<file path="config.mk">
export PLATFORM = ihp-sg13g2
export DESIGN_NAME = hazard_ctrl
export DESIGN_NICKNAME = d
export VERILOG_FILES = /design/src/rtl/hazard_ctrl_pkg.sv /design/src/rtl/hazard_ctrl_forward.sv /design/src/rtl/hazard_ctrl.sv
export SDC_FILE = /design/constraint.sdc
export NUM_CORES = 1
export LEC_CHECK = 0
export ABC_AREA = 1
export BUFFER_PORTS_ARGS = -buffer_cell sg13g2_buf_2
export CAP_MARGIN = 20
export CELL_PAD_IN_SITES_DETAIL_PLACEMENT = 1
export CELL_PAD_IN_SITES_GLOBAL_PLACEMENT = 1
export CORE_ASPECT_RATIO = 1.2
export CORE_UTILIZATION = 43
export CTS_BUF_LIST = sg13g2_buf_8
export CTS_CLUSTER_DIAMETER = 120
export CTS_CLUSTER_SIZE = 8
export DETAILED_ROUTE_END_ITERATION = 12
export PLACE_DENSITY_LB_ADDON = 0.1
export SETUP_SLACK_MARGIN = 0.1
export SKIP_CTS_REPAIR_TIMING = 1
export SYNTH_ARGS = -nofsm -noshare
export SYNTH_HDL_FRONTEND = slang
export SYNTH_SLANG_ARGS = --single-unit
export TNS_END_PERCENT = 20
</file>
<file path="constraint.sdc">
create_clock -name SYS_clk -period 2.75 [get_ports SYS_clk]
set_clock_uncertainty 0.15 [all_clocks]
set_input_delay 0.6875 -clock SYS_clk [delete_from_list [all_inputs] [get_ports SYS_clk]]
set_output_delay 0.6875 -clock SYS_clk [all_outputs]
set_load 0.02 [all_outputs]
</file>
<file path="src/rtl/hazard_ctrl_pkg.sv">
// Shared definitions for the pipeline hazard controller: FSM encoding, forward
// selects, control-word bit positions, the stage-control bundle and the forward rule.
package hazard_ctrl_pkg;

  localparam logic [0:0] ST_RUN   = 1'b0;
  localparam logic [0:0] ST_MWAIT = 1'b1;

  localparam logic [1:0] FWD_REG = 2'b00;
  localparam logic [1:0] FWD_WB  = 2'b01;
  localparam logic [1:0] FWD_MEM = 2'b10;

  // Bit positions inside the decoded control_signal word
  localparam int CS_REGDST   = 0;
  localparam int CS_REGWRITE = 1;
  localparam int CS_ALUSRC   = 2;
  localparam int CS_ALUOP_LO = 4;
  localparam int CS_ALUOP_HI = 5;
  localparam int CS_MEMTOREG = 6;
  localparam int CS_MEMWRITE = 7;
  localparam int CS_MEMREAD  = 8;

  typedef struct packed {
    logic pc_en;
    logic d_en;
    logic ex_en;
    logic mem_en;
    logic d_flush;
    logic ex_flush;
  } stage_ctl_t;

  localparam stage_ctl_t CTL_RUN    = 6'b111100;
  localparam stage_ctl_t CTL_FREEZE = 6'b000000;
  localparam stage_ctl_t CTL_BRANCH = 6'b111111;
  localparam stage_ctl_t CTL_BUBBLE = 6'b001101;

  // Nearest producer wins; $0 is hardwired and never forwarded.
  function automatic logic [1:0] fwd_pick(
    input logic       mem_we,
    input logic [4:0] mem_rd,
    input logic       wb_we,
    input logic [4:0] wb_rd,
    input logic [4:0] src
  );
    if (mem_we && (mem_rd != 5'd0) && (mem_rd == src)) return FWD_MEM;
    if (wb_we && (wb_rd != 5'd0) && (wb_rd == src))    return FWD_WB;
    return FWD_REG;
  endfunction

endpackage

</file>
<file path="src/rtl/hazard_ctrl_forward.sv">
// ALU operand forwarding: one selector per Execute source register.
module forward_unit
  import hazard_ctrl_pkg::*;
(
  input  logic [4:0] ex_rs,
  input  logic [4:0] ex_rt,
  input  logic       mem_reg_write,
  input  logic [4:0] mem_write_register,
  input  logic       wb_reg_write,
  input  logic [4:0] wb_write_register,
  output logic [1:0] fwd_a,
  output logic [1:0] fwd_b
);

  localparam int NUM_SRC = 2;

  logic [NUM_SRC-1:0][4:0] src;
  logic [NUM_SRC-1:0][1:0] sel;

  assign src = {ex_rt, ex_rs};

  for (genvar i = 0; i < NUM_SRC; i++) begin : g_src
    assign sel[i] = fwd_pick(mem_reg_write, mem_write_register,
                             wb_reg_write, wb_write_register, src[i]);
  end

  assign fwd_a = sel[0];
  assign fwd_b = sel[1];

endmodule

</file>
<file path="src/rtl/hazard_ctrl.sv">
// Pipeline hazard controller: DMEM wait freeze with timeout release, branch flush,
// load-use bubble, operand forwarding and saturating stall/flush statistics.
module hazard_ctrl
  import hazard_ctrl_pkg::*;
#(
  parameter int MEM_TIMEOUT = 16,
  parameter int CNT_W       = 16
)(
  input  logic             SYS_clk,
  input  logic             SYS_reset,
  input  logic [4:0]       D_rs,
  input  logic [4:0]       D_rt,
  input  logic             D_uses_rt,
  input  logic [4:0]       EX_rs,
  input  logic [4:0]       EX_rt,
  input  logic             EX_MemRead,
  input  logic             EX_RegWrite,
  input  logic [4:0]       EX_write_register,
  input  logic             MEM_RegWrite,
  input  logic [4:0]       MEM_write_register,
  input  logic             WB_RegWrite,
  input  logic [4:0]       WB_write_register,
  input  logic             EX_branch_taken,
  input  logic             MEM_req,
  input  logic             MEM_ready,
  output logic             PC_en,
  output logic             D_en,
  output logic             EX_en,
  output logic             MEM_en,
  output logic             D_flush,
  output logic             EX_flush,
  output logic [1:0]       fwd_a,
  output logic [1:0]       fwd_b,
  output logic [CNT_W-1:0] stall_cnt,
  output logic [CNT_W-1:0] flush_cnt,
  output logic             timeout_err
);

  localparam int WAIT_W = $clog2(MEM_TIMEOUT + 1);

  logic [0:0]        state;
  logic [WAIT_W-1:0] wait_cnt;
  logic [WAIT_W-1:0] wait_inc;
  logic              force_rel;
  logic              freeze;
  logic              load_use;
  logic              branch_flush;
  logic              unused_ex_regwrite;
  stage_ctl_t        ctl;
  logic [1:0]        fwd_a_raw;
  logic [1:0]        fwd_b_raw;

  // Execute-stage RegWrite does not affect any hazard decision here.
  assign unused_ex_regwrite = EX_RegWrite;

  assign freeze   = MEM_req & ~MEM_ready & ~force_rel;
  assign load_use = EX_MemRead & (EX_write_register != 5'd0) &
                    ((EX_write_register == D_rs) |
                     (D_uses_rt & (EX_write_register == D_rt)));

  // The release cycle after a timeout drives every enable high, so it also
  // overrides a load-use bubble.
  always_comb begin
    ctl = CTL_RUN;
    if (SYS_reset)                    ctl = CTL_RUN;
    else if (freeze)                  ctl = CTL_FREEZE;
    else if (EX_branch_taken)         ctl = CTL_BRANCH;
    else if (load_use && !force_rel)  ctl = CTL_BUBBLE;
  end

  assign branch_flush = ~SYS_reset & ~freeze & EX_branch_taken;
  assign {PC_en, D_en, EX_en, MEM_en, D_flush, EX_flush} = ctl;

  forward_unit u_fwd (
    .ex_rs              (EX_rs),
    .ex_rt              (EX_rt),
    .mem_reg_write      (MEM_RegWrite),
    .mem_write_register (MEM_write_register),
    .wb_reg_write       (WB_RegWrite),
    .wb_write_register  (WB_write_register),
    .fwd_a              (fwd_a_raw),
    .fwd_b              (fwd_b_raw)
  );

  assign fwd_a = SYS_reset ? FWD_REG : fwd_a_raw;
  assign fwd_b = SYS_reset ? FWD_REG : fwd_b_raw;

  // The freeze cycle that enters MWAIT counts as the first wait cycle.
  assign wait_inc = (state == ST_MWAIT) ? wait_cnt + WAIT_W'(1) : WAIT_W'(1);

  always_ff @(negedge SYS_clk) begin
    if (SYS_reset) begin
      state       <= ST_RUN;
      wait_cnt    <= '0;
      force_rel   <= 1'b0;
      timeout_err <= 1'b0;
    end else begin
      force_rel <= 1'b0;
      if (freeze) begin
        if (wait_inc >= WAIT_W'(MEM_TIMEOUT)) begin
          timeout_err <= 1'b1;
          force_rel   <= 1'b1;
          state       <= ST_RUN;
          wait_cnt    <= '0;
        end else begin
          state    <= ST_MWAIT;
          wait_cnt <= wait_inc;
        end
      end else begin
        state    <= ST_RUN;
        wait_cnt <= '0;
      end
    end
  end

  always_ff @(negedge SYS_clk) begin
    if (SYS_reset) begin
      stall_cnt <= '0;
      flush_cnt <= '0;
    end else begin
      if (!PC_en && (stall_cnt != '1))
        stall_cnt <= stall_cnt + CNT_W'(1);
      if (branch_flush && (flush_cnt != '1))
        flush_cnt <= flush_cnt + CNT_W'(1);
    end
  end

endmodule

</file>
==> metrics, run 1 <==
status=finished, violations left; failing checks=setup timing; CTS tree=built; Final Hold Fails=0; Min-Delay Path Class=reg -> reg; largest area contributor in the netlist=dfrbpq_1; Clock Sinks=40; Final Setup Violations=53; DRT Pass-1 Iters=4; via/cell ratio=5.78; TritonCTS buffer count=9; fin. max-slew vios=0; net total in the final layout=583; Area Overhead vs Synth=64.3%; mapped cell area=4570 um2; Port Buffer Count=86; WL per Instance=30.0 um; core area=10,300 um2; initial antenna violation count=0; FP Rows=29; largest net degree at the start of global routing=9; Final Instance Area=7510 um2; vias in the first global route=2,711; crit path max fanout=5; flops & latches, synth=40; synth warn=1; VDD IR max=1.85 mV; DRC=0; Slew HR=83.4%; diode count=0; global route overflow=0; via count=3,098; 1st-iter DRT viols=215; Synth cell types=31; first-pass GRT wire length=17,400 um; Least-Margin Pin Slew=417 ps; sequential-to-total area share from yosys stat=42.9%; Power Dens Cells=211 nW/um2; I/O pin cnt=88; Routed WL=16,100 um; H-Tree Depth=3; die area=19,100 um2; CTS clk-pin slew, worst paths=40 ps; share of cells above drive strength 1=38.8%; Synth top area share=42.9%; class of the most critical setup path=in -> reg; Startpoint Class=primary input; Clk Latency, worst-skew pair=240 ps; WP data required=1310 ps; ranking of synthesized cells by area=dfrbpq_1 (43%), xnor2_1 (6.0%), a21oi_1 (5.8%), nand2_1 (5.6%), nor2_1 (5.6%); RSZ-0062 raised after global routing=true; critical path arrival=1850 ps; aggregate global-route resource usage=8.17%; CTS root buf=buf_8; Hold Slack=161 ps; Initial Utilization=44.5%; Synth Instances=325; pins over their fanout limit=0; gpl congestion=0.577; placed cell areas=5840 um2; placed wire-length estimate=8760 um; Routed Antenna Nets=0; most common cell after layout, fill and taps aside=inv_1; Clock Path Buffers=2; filler instances=695; Max-Cap Viols=0; die boundary height=148 um; chip width=129 um; tap cells=0; most frequent cells in the layout=inv_1 (72), buf_2 (53), buf_8 (51), tiehi (40), buf_1 (31); final setup margin=-534 ps; static leakage=0.172 uW; Setup crit end kind=flop; Mean Syn Cell Area=14.1 um2
## cell type report
cell class | count | area [um2] | share of cell area (%)
clock inverters | 40 | 218 | 2.90
clock buffers | 9 | 212 | 2.83
multi-input cells | 230 | 2460 | 32.8
flip-flops and latches | 40 | 2010 | 26.8
repair buffers | 135 | 2040 | 27.2
inverters | 41 | 269 | 3.58
tie cells | 41 | 298 | 3.96
## worst paths after layout
path | end | start | cells after the start | slack (ps)
max reg2reg | stall_cnt[3]$_SDFFE_NP0P_ | stall_cnt[0]$_SDFFE_NP0P_ | 11 | 130
min | wait_cnt[0]$_SDFF_NP0_ | state$_SDFF_NP0_ | 1 | 160
min reg2reg | wait_cnt[0]$_SDFF_NP0_ | state$_SDFF_NP0_ | 1 | 160
max | stall_cnt[8]$_SDFFE_NP0P_ | D_rt[2] | 13 | -530
## sequential cells by signal, summed over array words and instances (netlist names)
register,count
flush_cnt,16
stall_cnt,16
wait_cnt,5
force_rel,1
state,1
timeout_err,1
## kinds of logic after synthesis
logic type	share of synthesized area, %
AND/OR/NAND/NOR	29.2
flip-flops	42.9
buffers and inverters	7.58
AO/OA/AOI/OAI	9.21
XOR/XNOR	10.8
other	0.318
## cells in the mapped netlist (all sizes together)
| master | number |
|---|---|
| nand2 | 40 |
| a221oi | 1 |
| o21ai | 10 |
| nand2b | 2 |
| a21oi | 31 |
| a21o | 1 |
| xor2 | 15 |
| a22oi | 1 |
| tiehi | 1 |
| buf | 11 |
| tielo | 1 |
| nand3 | 25 |
| dfrbpq | 40 |
| and2 | 1 |
| nor2 | 35 |
| nor4 | 6 |
| nor3 | 14 |
| or2 | 1 |
| nor2b | 18 |
| nand4 | 7 |
| inv | 42 |
| xnor2 | 19 |
| nand3b | 3 |
## critical path, stage by stage
cell and delay (ps):
buf_16 60, nor2b_2 80, nor4_2 120, nand3_1 130, nand2_1 80, nand3_1 110, nand2_2 100, buf_1 100
nand2_2 100, buf_2 120, nand2_2 40, nand2_2 50, nor2_1 70
## per-stage QoR
stage | power [uW] | setup slack, ps | setup TNS [ps] | util [%] | instances
2_1_floorplan | 939 | -369 | -8890 | - | 364
5_1_grt | 1640 | -619 | -16550 | 73.2 | 536
3_5_place_dp | 996 | -565 | -17480 | 56.9 | 473
3_3_place_gp | 991 | -515 | -15950 | 56.9 | 473
4_1_cts | 1460 | -550 | -11130 | 61.0 | 521
6_report | 1590 | -534 | -12980 | 73.2 | 536
## where the power goes
group | internal [uW] | total, uW | switching (uW)
Combinational | 99.1 | 189 | 89.9
Clock | 288 | 591 | 303
Sequential | 800 | 806 | 6.90
## metal layers
metal	wire length (um)	global-route usage (%)	up-vias
Metal2	9460	23.3	1477
Metal5	4	0	-
Metal3	5450	10.7	154
Metal1	-	-	1465
Metal4	1160	0	2
No activity file was read; power rests on OpenSTA's default activity.
==> inputs of run 2 (changes only) <==
--- a/config.mk
+++ b/config.mk
@@ -11,7 +11,7 @@
 export CELL_PAD_IN_SITES_DETAIL_PLACEMENT = 1
 export CELL_PAD_IN_SITES_GLOBAL_PLACEMENT = 1
 export CORE_ASPECT_RATIO = 1.2
-export CORE_UTILIZATION = 43
+export CORE_UTILIZATION = 44
 export CTS_BUF_LIST = sg13g2_buf_8
 export CTS_CLUSTER_DIAMETER = 120
 export CTS_CLUSTER_SIZE = 8
==> run 2 against run 1 <==
The run still ends with setup timing unresolved. Setup slack worse by 84 ps. Cell count down 0.19%. Critical path depth up 1. Via count down 3.2%. Critical path type unchanged.
==> metrics, run 2 (synthesis gave the netlist of run 1 again) <==
status=finished, violations left; failing checks=setup timing; filler instances=688; Storage cell area=2010 um2; Final Hold Fails=0; chip width=128 um; class of the most critical setup path=in -> reg; routed length on Metal2=8940 um; Power Dens Cells=212 nW/um2; wire length on Metal3=4980 um; Least-Margin Pin Slew=291 ps; H-Tree Depth=3; Slew HR=88.4%; Hold Slack=157 ps; aggregate global-route resource usage=8.26%; vias in the first global route=2,725; fin. max-slew vios=0; Setup Total Neg Slack=-15,110 ps; Placed Cells=474; share of cells above drive strength 1=35.7%; VDD IR max=2.96 mV; FP Rows=29; pre-CTS setup slack=-576 ps; gpl congestion=0.569; Post-Layout Cell Count=535; pins over their fanout limit=0; tap cells=0; Metal4 Wirelength=475 um; Routed WL=14,400 um; Clk Latency, worst-skew pair=230 ps; most common cell after layout, fill and taps aside=inv_1; WL per Instance=26.9 um; most frequent cells in the layout=inv_1 (72), buf_2 (57), buf_8 (48), tiehi (40), buf_1 (31); critical path arrival=1930 ps; 1st-iter DRT viols=211; Port Buffer Count=86; Initial Utilization=45.0%; die boundary height=147 um; via count=3,000; Routed Antenna Nets=0; biggest regs=flush_cnt x16, stall_cnt x16, wait_cnt x5; CTS tree=built; TritonCTS buffer count=9; Final Instance Area=7290 um2; Clock Sinks=40; DRT Pass-1 Iters=4; placed cell areas=5850 um2; CTS clk-pin slew, worst paths=30 ps; core area=10,200 um2; crit path max fanout=5; first-pass GRT wire length=17,500 um; diode count=0; Clock Path Buffers=2; static leakage=0.176 uW; area of the multi-input gates=2400 um2; I/O pin cnt=88; DRC=0; largest net degree at the start of global routing=9; Max-Cap Viols=0; WP data required=1310 ps; net total in the final layout=582; die area=18,800 um2; final setup margin=-618 ps; R2R cell count=11; Area Overhead vs Synth=59.5%; placed wire-length estimate=8730 um; RSZ-0062 raised after global routing=true; CTS root buf=buf_8; Startpoint Class=primary input; hold depth=1; Min-Delay Path Class=reg -> reg; Final Setup Violations=48; Setup crit end kind=flop; initial antenna violation count=0; global route overflow=0; via/cell ratio=5.61
## run 2: cell types whose count changed in the layout (fill, tap and decap cells not counted), sizes merged
cell,previous run,this run
buf,144,143
## run 2: power breakdown
group | switching [uW] | internal [uW]
clock | 279 | 287
sequential | 6.60 | 800
combinational | 82.8 | 89.6
total | 368 | 1180
## run 2: cell type report
class	instances	area share, %
Clock buffer	9	2.91
Timing Repair Buffer	134	25.9
Multi-Input combinational cell	230	32.9
Sequential cell	40	27.6
Inverter	41	3.68
Tie cell	41	4.08
Clock inverter	40	2.99
## run 2: path summary, 6_finish.rpt
check | from | slack [ps] | endpoint
setup / recovery | EX_write_register[4] | -620 | stall_cnt[15]$_SDFFE_NP0P_
hold reg to reg | wait_cnt[0]$_SDFF_NP0_ | 160 | wait_cnt[0]$_SDFF_NP0_
setup reg to reg | stall_cnt[0]$_SDFFE_NP0P_ | 280 | stall_cnt[4]$_SDFFE_NP0P_
hold / removal | wait_cnt[0]$_SDFF_NP0_ | 160 | wait_cnt[0]$_SDFF_NP0_
## run 2: critical path, cell delays in order
cell     delay (ps)
buf_2            70
inv_1            60
nor2_2           50
nor4_2          120
nand3_1         150
nand2_2          70
nand3_1         110
nand2_2         110
buf_1           100
buf_2            80
nand3_1         100
nor2b_1         120
nor2_1           60
nor2_1           50
## run 2: metrics by stage
stage	power, uW	util [%]
after floorplan	939	-
after detailed placement	997	57.6
after global placement	992	57.6
after CTS	1460	61.8
after global routing	1610	71.8
final	1550	71.8
## run 2: layer usage
layer | up-vias | share of wire [%] | global-route usage [%]
Metal1 | 1464 | - | -
Metal2 | 1456 | 62 | 22.9
Metal3 | 80 | 35 | 11.3
Metal4 | 0 | 3.3 | 0
Metal5 | - | 0 | 0
==> inputs of run 3 (changes only) <==
--- a/config.mk
+++ b/config.mk
@@ -10,7 +10,6 @@
 export CAP_MARGIN = 20
 export CELL_PAD_IN_SITES_DETAIL_PLACEMENT = 1
 export CELL_PAD_IN_SITES_GLOBAL_PLACEMENT = 1
-export CORE_ASPECT_RATIO = 1.2
 export CORE_UTILIZATION = 44
 export CTS_BUF_LIST = sg13g2_buf_8
 export CTS_CLUSTER_DIAMETER = 120
@@ -19,6 +18,7 @@
 export PLACE_DENSITY_LB_ADDON = 0.1
 export SETUP_SLACK_MARGIN = 0.1
 export SKIP_CTS_REPAIR_TIMING = 1
+export SKIP_LAST_GASP = 1
 export SYNTH_ARGS = -nofsm -noshare
 export SYNTH_HDL_FRONTEND = slang
 export SYNTH_SLANG_ARGS = --single-unit
==> run 3 against run 2 <==
The run still ends with setup timing unresolved. Clock power shrank 4.4%. Setup slack better by 87 ps. Highest routed layer is now Metal5. Power shrank 3.1%. Wire length fell by 14%. Hold slack got worse by 19 ps. Count of clock-buffer cells in the layout is the same. Non-clock buffer count fell by 7.
==> metrics, run 3 (synthesis gave the netlist of run 1 again) <==
initial antenna violation count=0; Initial Utilization=45.9%; vias in the first global route=2,763; aggregate global-route resource usage=8.28%; critical path's most frequent cell=nand3_1; Setup Total Neg Slack=-13,950 ps; static leakage=0.183 uW; Startpoint Class=primary input; H-Tree Depth=3; Top Family by Delay on Critical Path=simple AND/OR/NAND/NOR gates; global route overflow=0; Max-Cap Viols=0; Seq pwr share=53.7%; largest net degree at the start of global routing=9; routed length on Metal2=7280 um; biggest regs=flush_cnt x16, stall_cnt x16, wait_cnt x5; chip width=137 um; VDD IR max=2.14 mV; Bufs and invs on worst path=4; fin. max-slew vios=0; Min-Delay Path Class=reg -> reg; DRT Pass-1 Iters=4; combinational share of power=10.2%; P_sw=337 uW; final setup margin=-531 ps; critical path arrival=1840 ps; Hold Slack=138 ps; TritonCTS buffer count=9; DRC=0; failing checks=setup timing; Int Pwr=1160 uW; CTS tree=built; via/cell ratio=5.12; Port Buffer Count=86; Slowest cell on crit path=nor4_2; Clock Path Buffers=2; diode count=0; CTS clk-pin slew, worst paths=30 ps; Final Util=66.9%; crit path max fanout=7; Area Overhead vs Synth=45.6%; Clock Sinks=40; Crit path largest cell delay=140 ps; 1st-iter DRT viols=178; CTS root buf=buf_8; status=finished, violations left; net total in the final layout=575; WL per Instance=23.4 um; class of the most critical setup path=in -> reg; I/O pin cnt=88; Clk Latency, worst-skew pair=210 ps; share of cells above drive strength 1=28.2%; Final Setup Violations=59; Slew HR=85.6%; Metal4 Wirelength=371 um; via count=2,703; Sw Ratio=22.5%; wire length on Metal3=4710 um; crit path cell chain=buf_8 > inv_4 > nor2_2 > nor4_2 > nand3_1 > nand2_2 > nand3_1 > nand2_2 > inv_4 > buf_1 > nor2_2 > nand3_1 > nand2_1 > nor2_1; pins over their fanout limit=0; Routed Antenna Nets=0; tap cells=0; Routed WL=12,400 um; most common cell after layout, fill and taps aside=buf_2; most frequent cells in the layout=buf_2 (79), inv_1 (73), tiehi (40), dfrbpq_1 (39); FP Rows=26; die boundary height=137 um; gpl congestion=0.541; WP data required=1310 ps; die area=18,700 um2; RSZ-0062 raised after global routing=true; placed wire-length estimate=8900 um; Final Hold Fails=0; Power Dens Cells=225 nW/um2; first-pass GRT wire length=18,000 um; core area=9950 um2; Setup crit end kind=flop; Clk pwr share=36.2%; Least-Margin Pin Slew=362 ps
## run 3: cell count changes in the layout (fill, tap and decap cells not counted), moves of 2 or more
cell / change
a21oi_1: +2
a21oi_2: -2
buf_16: -2
buf_2: +22
buf_8: -26
dfrbpq_1: +26
dfrbpq_2: -26
inv_8: -2
nor2_1: +2
nor2_2: -2
nor3_1: +5
nor3_2: -5
## run 3: metrics by stage
| step | cells | setup slack [ps] | instance area (um2) | total power, uW |
|---|---|---|---|---|
| 3_3_place_gp | 472 | -518 | 5840 | 991 |
| 3_5_place_dp | 472 | -603 | 5840 | 997 |
| 5_1_grt | 528 | -624 | 6660 | 1570 |
| 6_report | 528 | -531 | 6660 | 1500 |
| 2_1_floorplan | 364 | -369 | 4920 | 939 |
| 4_1_cts | 520 | -558 | 6260 | 1460 |
## run 3: final cells by class
| class | count | area [um2] |
|---|---|---|
| inverter | 41 | 249 |
| multi-input combinational | 230 | 2340 |
| sequential | 40 | 1960 |
| fill | 741 | 3300 |
| tie | 41 | 298 |
| clock inverter | 40 | 218 |
| timing repair buffer | 127 | 1380 |
| clock buffer | 9 | 212 |
## run 3: final timing paths
check / slack [ps] / endpoint / cells past startpoint / startpoint
worst max-delay path: -530 / stall_cnt[5]$_SDFFE_NP0P_ / 14 / EX_write_register[1]
worst min-delay path: 140 / wait_cnt[0]$_SDFF_NP0_ / 1 / wait_cnt[0]$_SDFF_NP0_
worst max register to register: 340 / stall_cnt[5]$_SDFFE_NP0P_ / 11 / stall_cnt[2]$_SDFFE_NP0P_
worst min register to register: 140 / wait_cnt[0]$_SDFF_NP0_ / 1 / wait_cnt[0]$_SDFF_NP0_
## run 3: worst reg2reg max path, stage delays in order, from the launching register on
cell,delay (ps)
dfrbpq_1,230
inv_1,110
nor3_2,140
nand4_1,250
nor3_2,150
nand3_1,230
nor3_2,160
nand3_1,350
buf_1,230
nand3_1,100
nand2_1,100
nor2_1,80
## run 3: per-layer routing
layer / vias to the layer above / share of wire (%) / GRT usage [%]
Metal4: 2 / 3.0 / 0
Metal1: 1454 / - / -
Metal2: 1194 / 59 / 23.1
Metal5: - / 0.016 / 0
Metal3: 53 / 38 / 11.5
## run 3: power groups by stage
stage	sequential [uW]	clock [uW]	combinational (uW)
2_1_floorplan	812	63.5	63.6
3_3_place_gp	809	63.5	118
3_5_place_dp	810	63.5	123
4_1_cts	804	537	124
5_1_grt	803	602	166
6_report	804	541	152
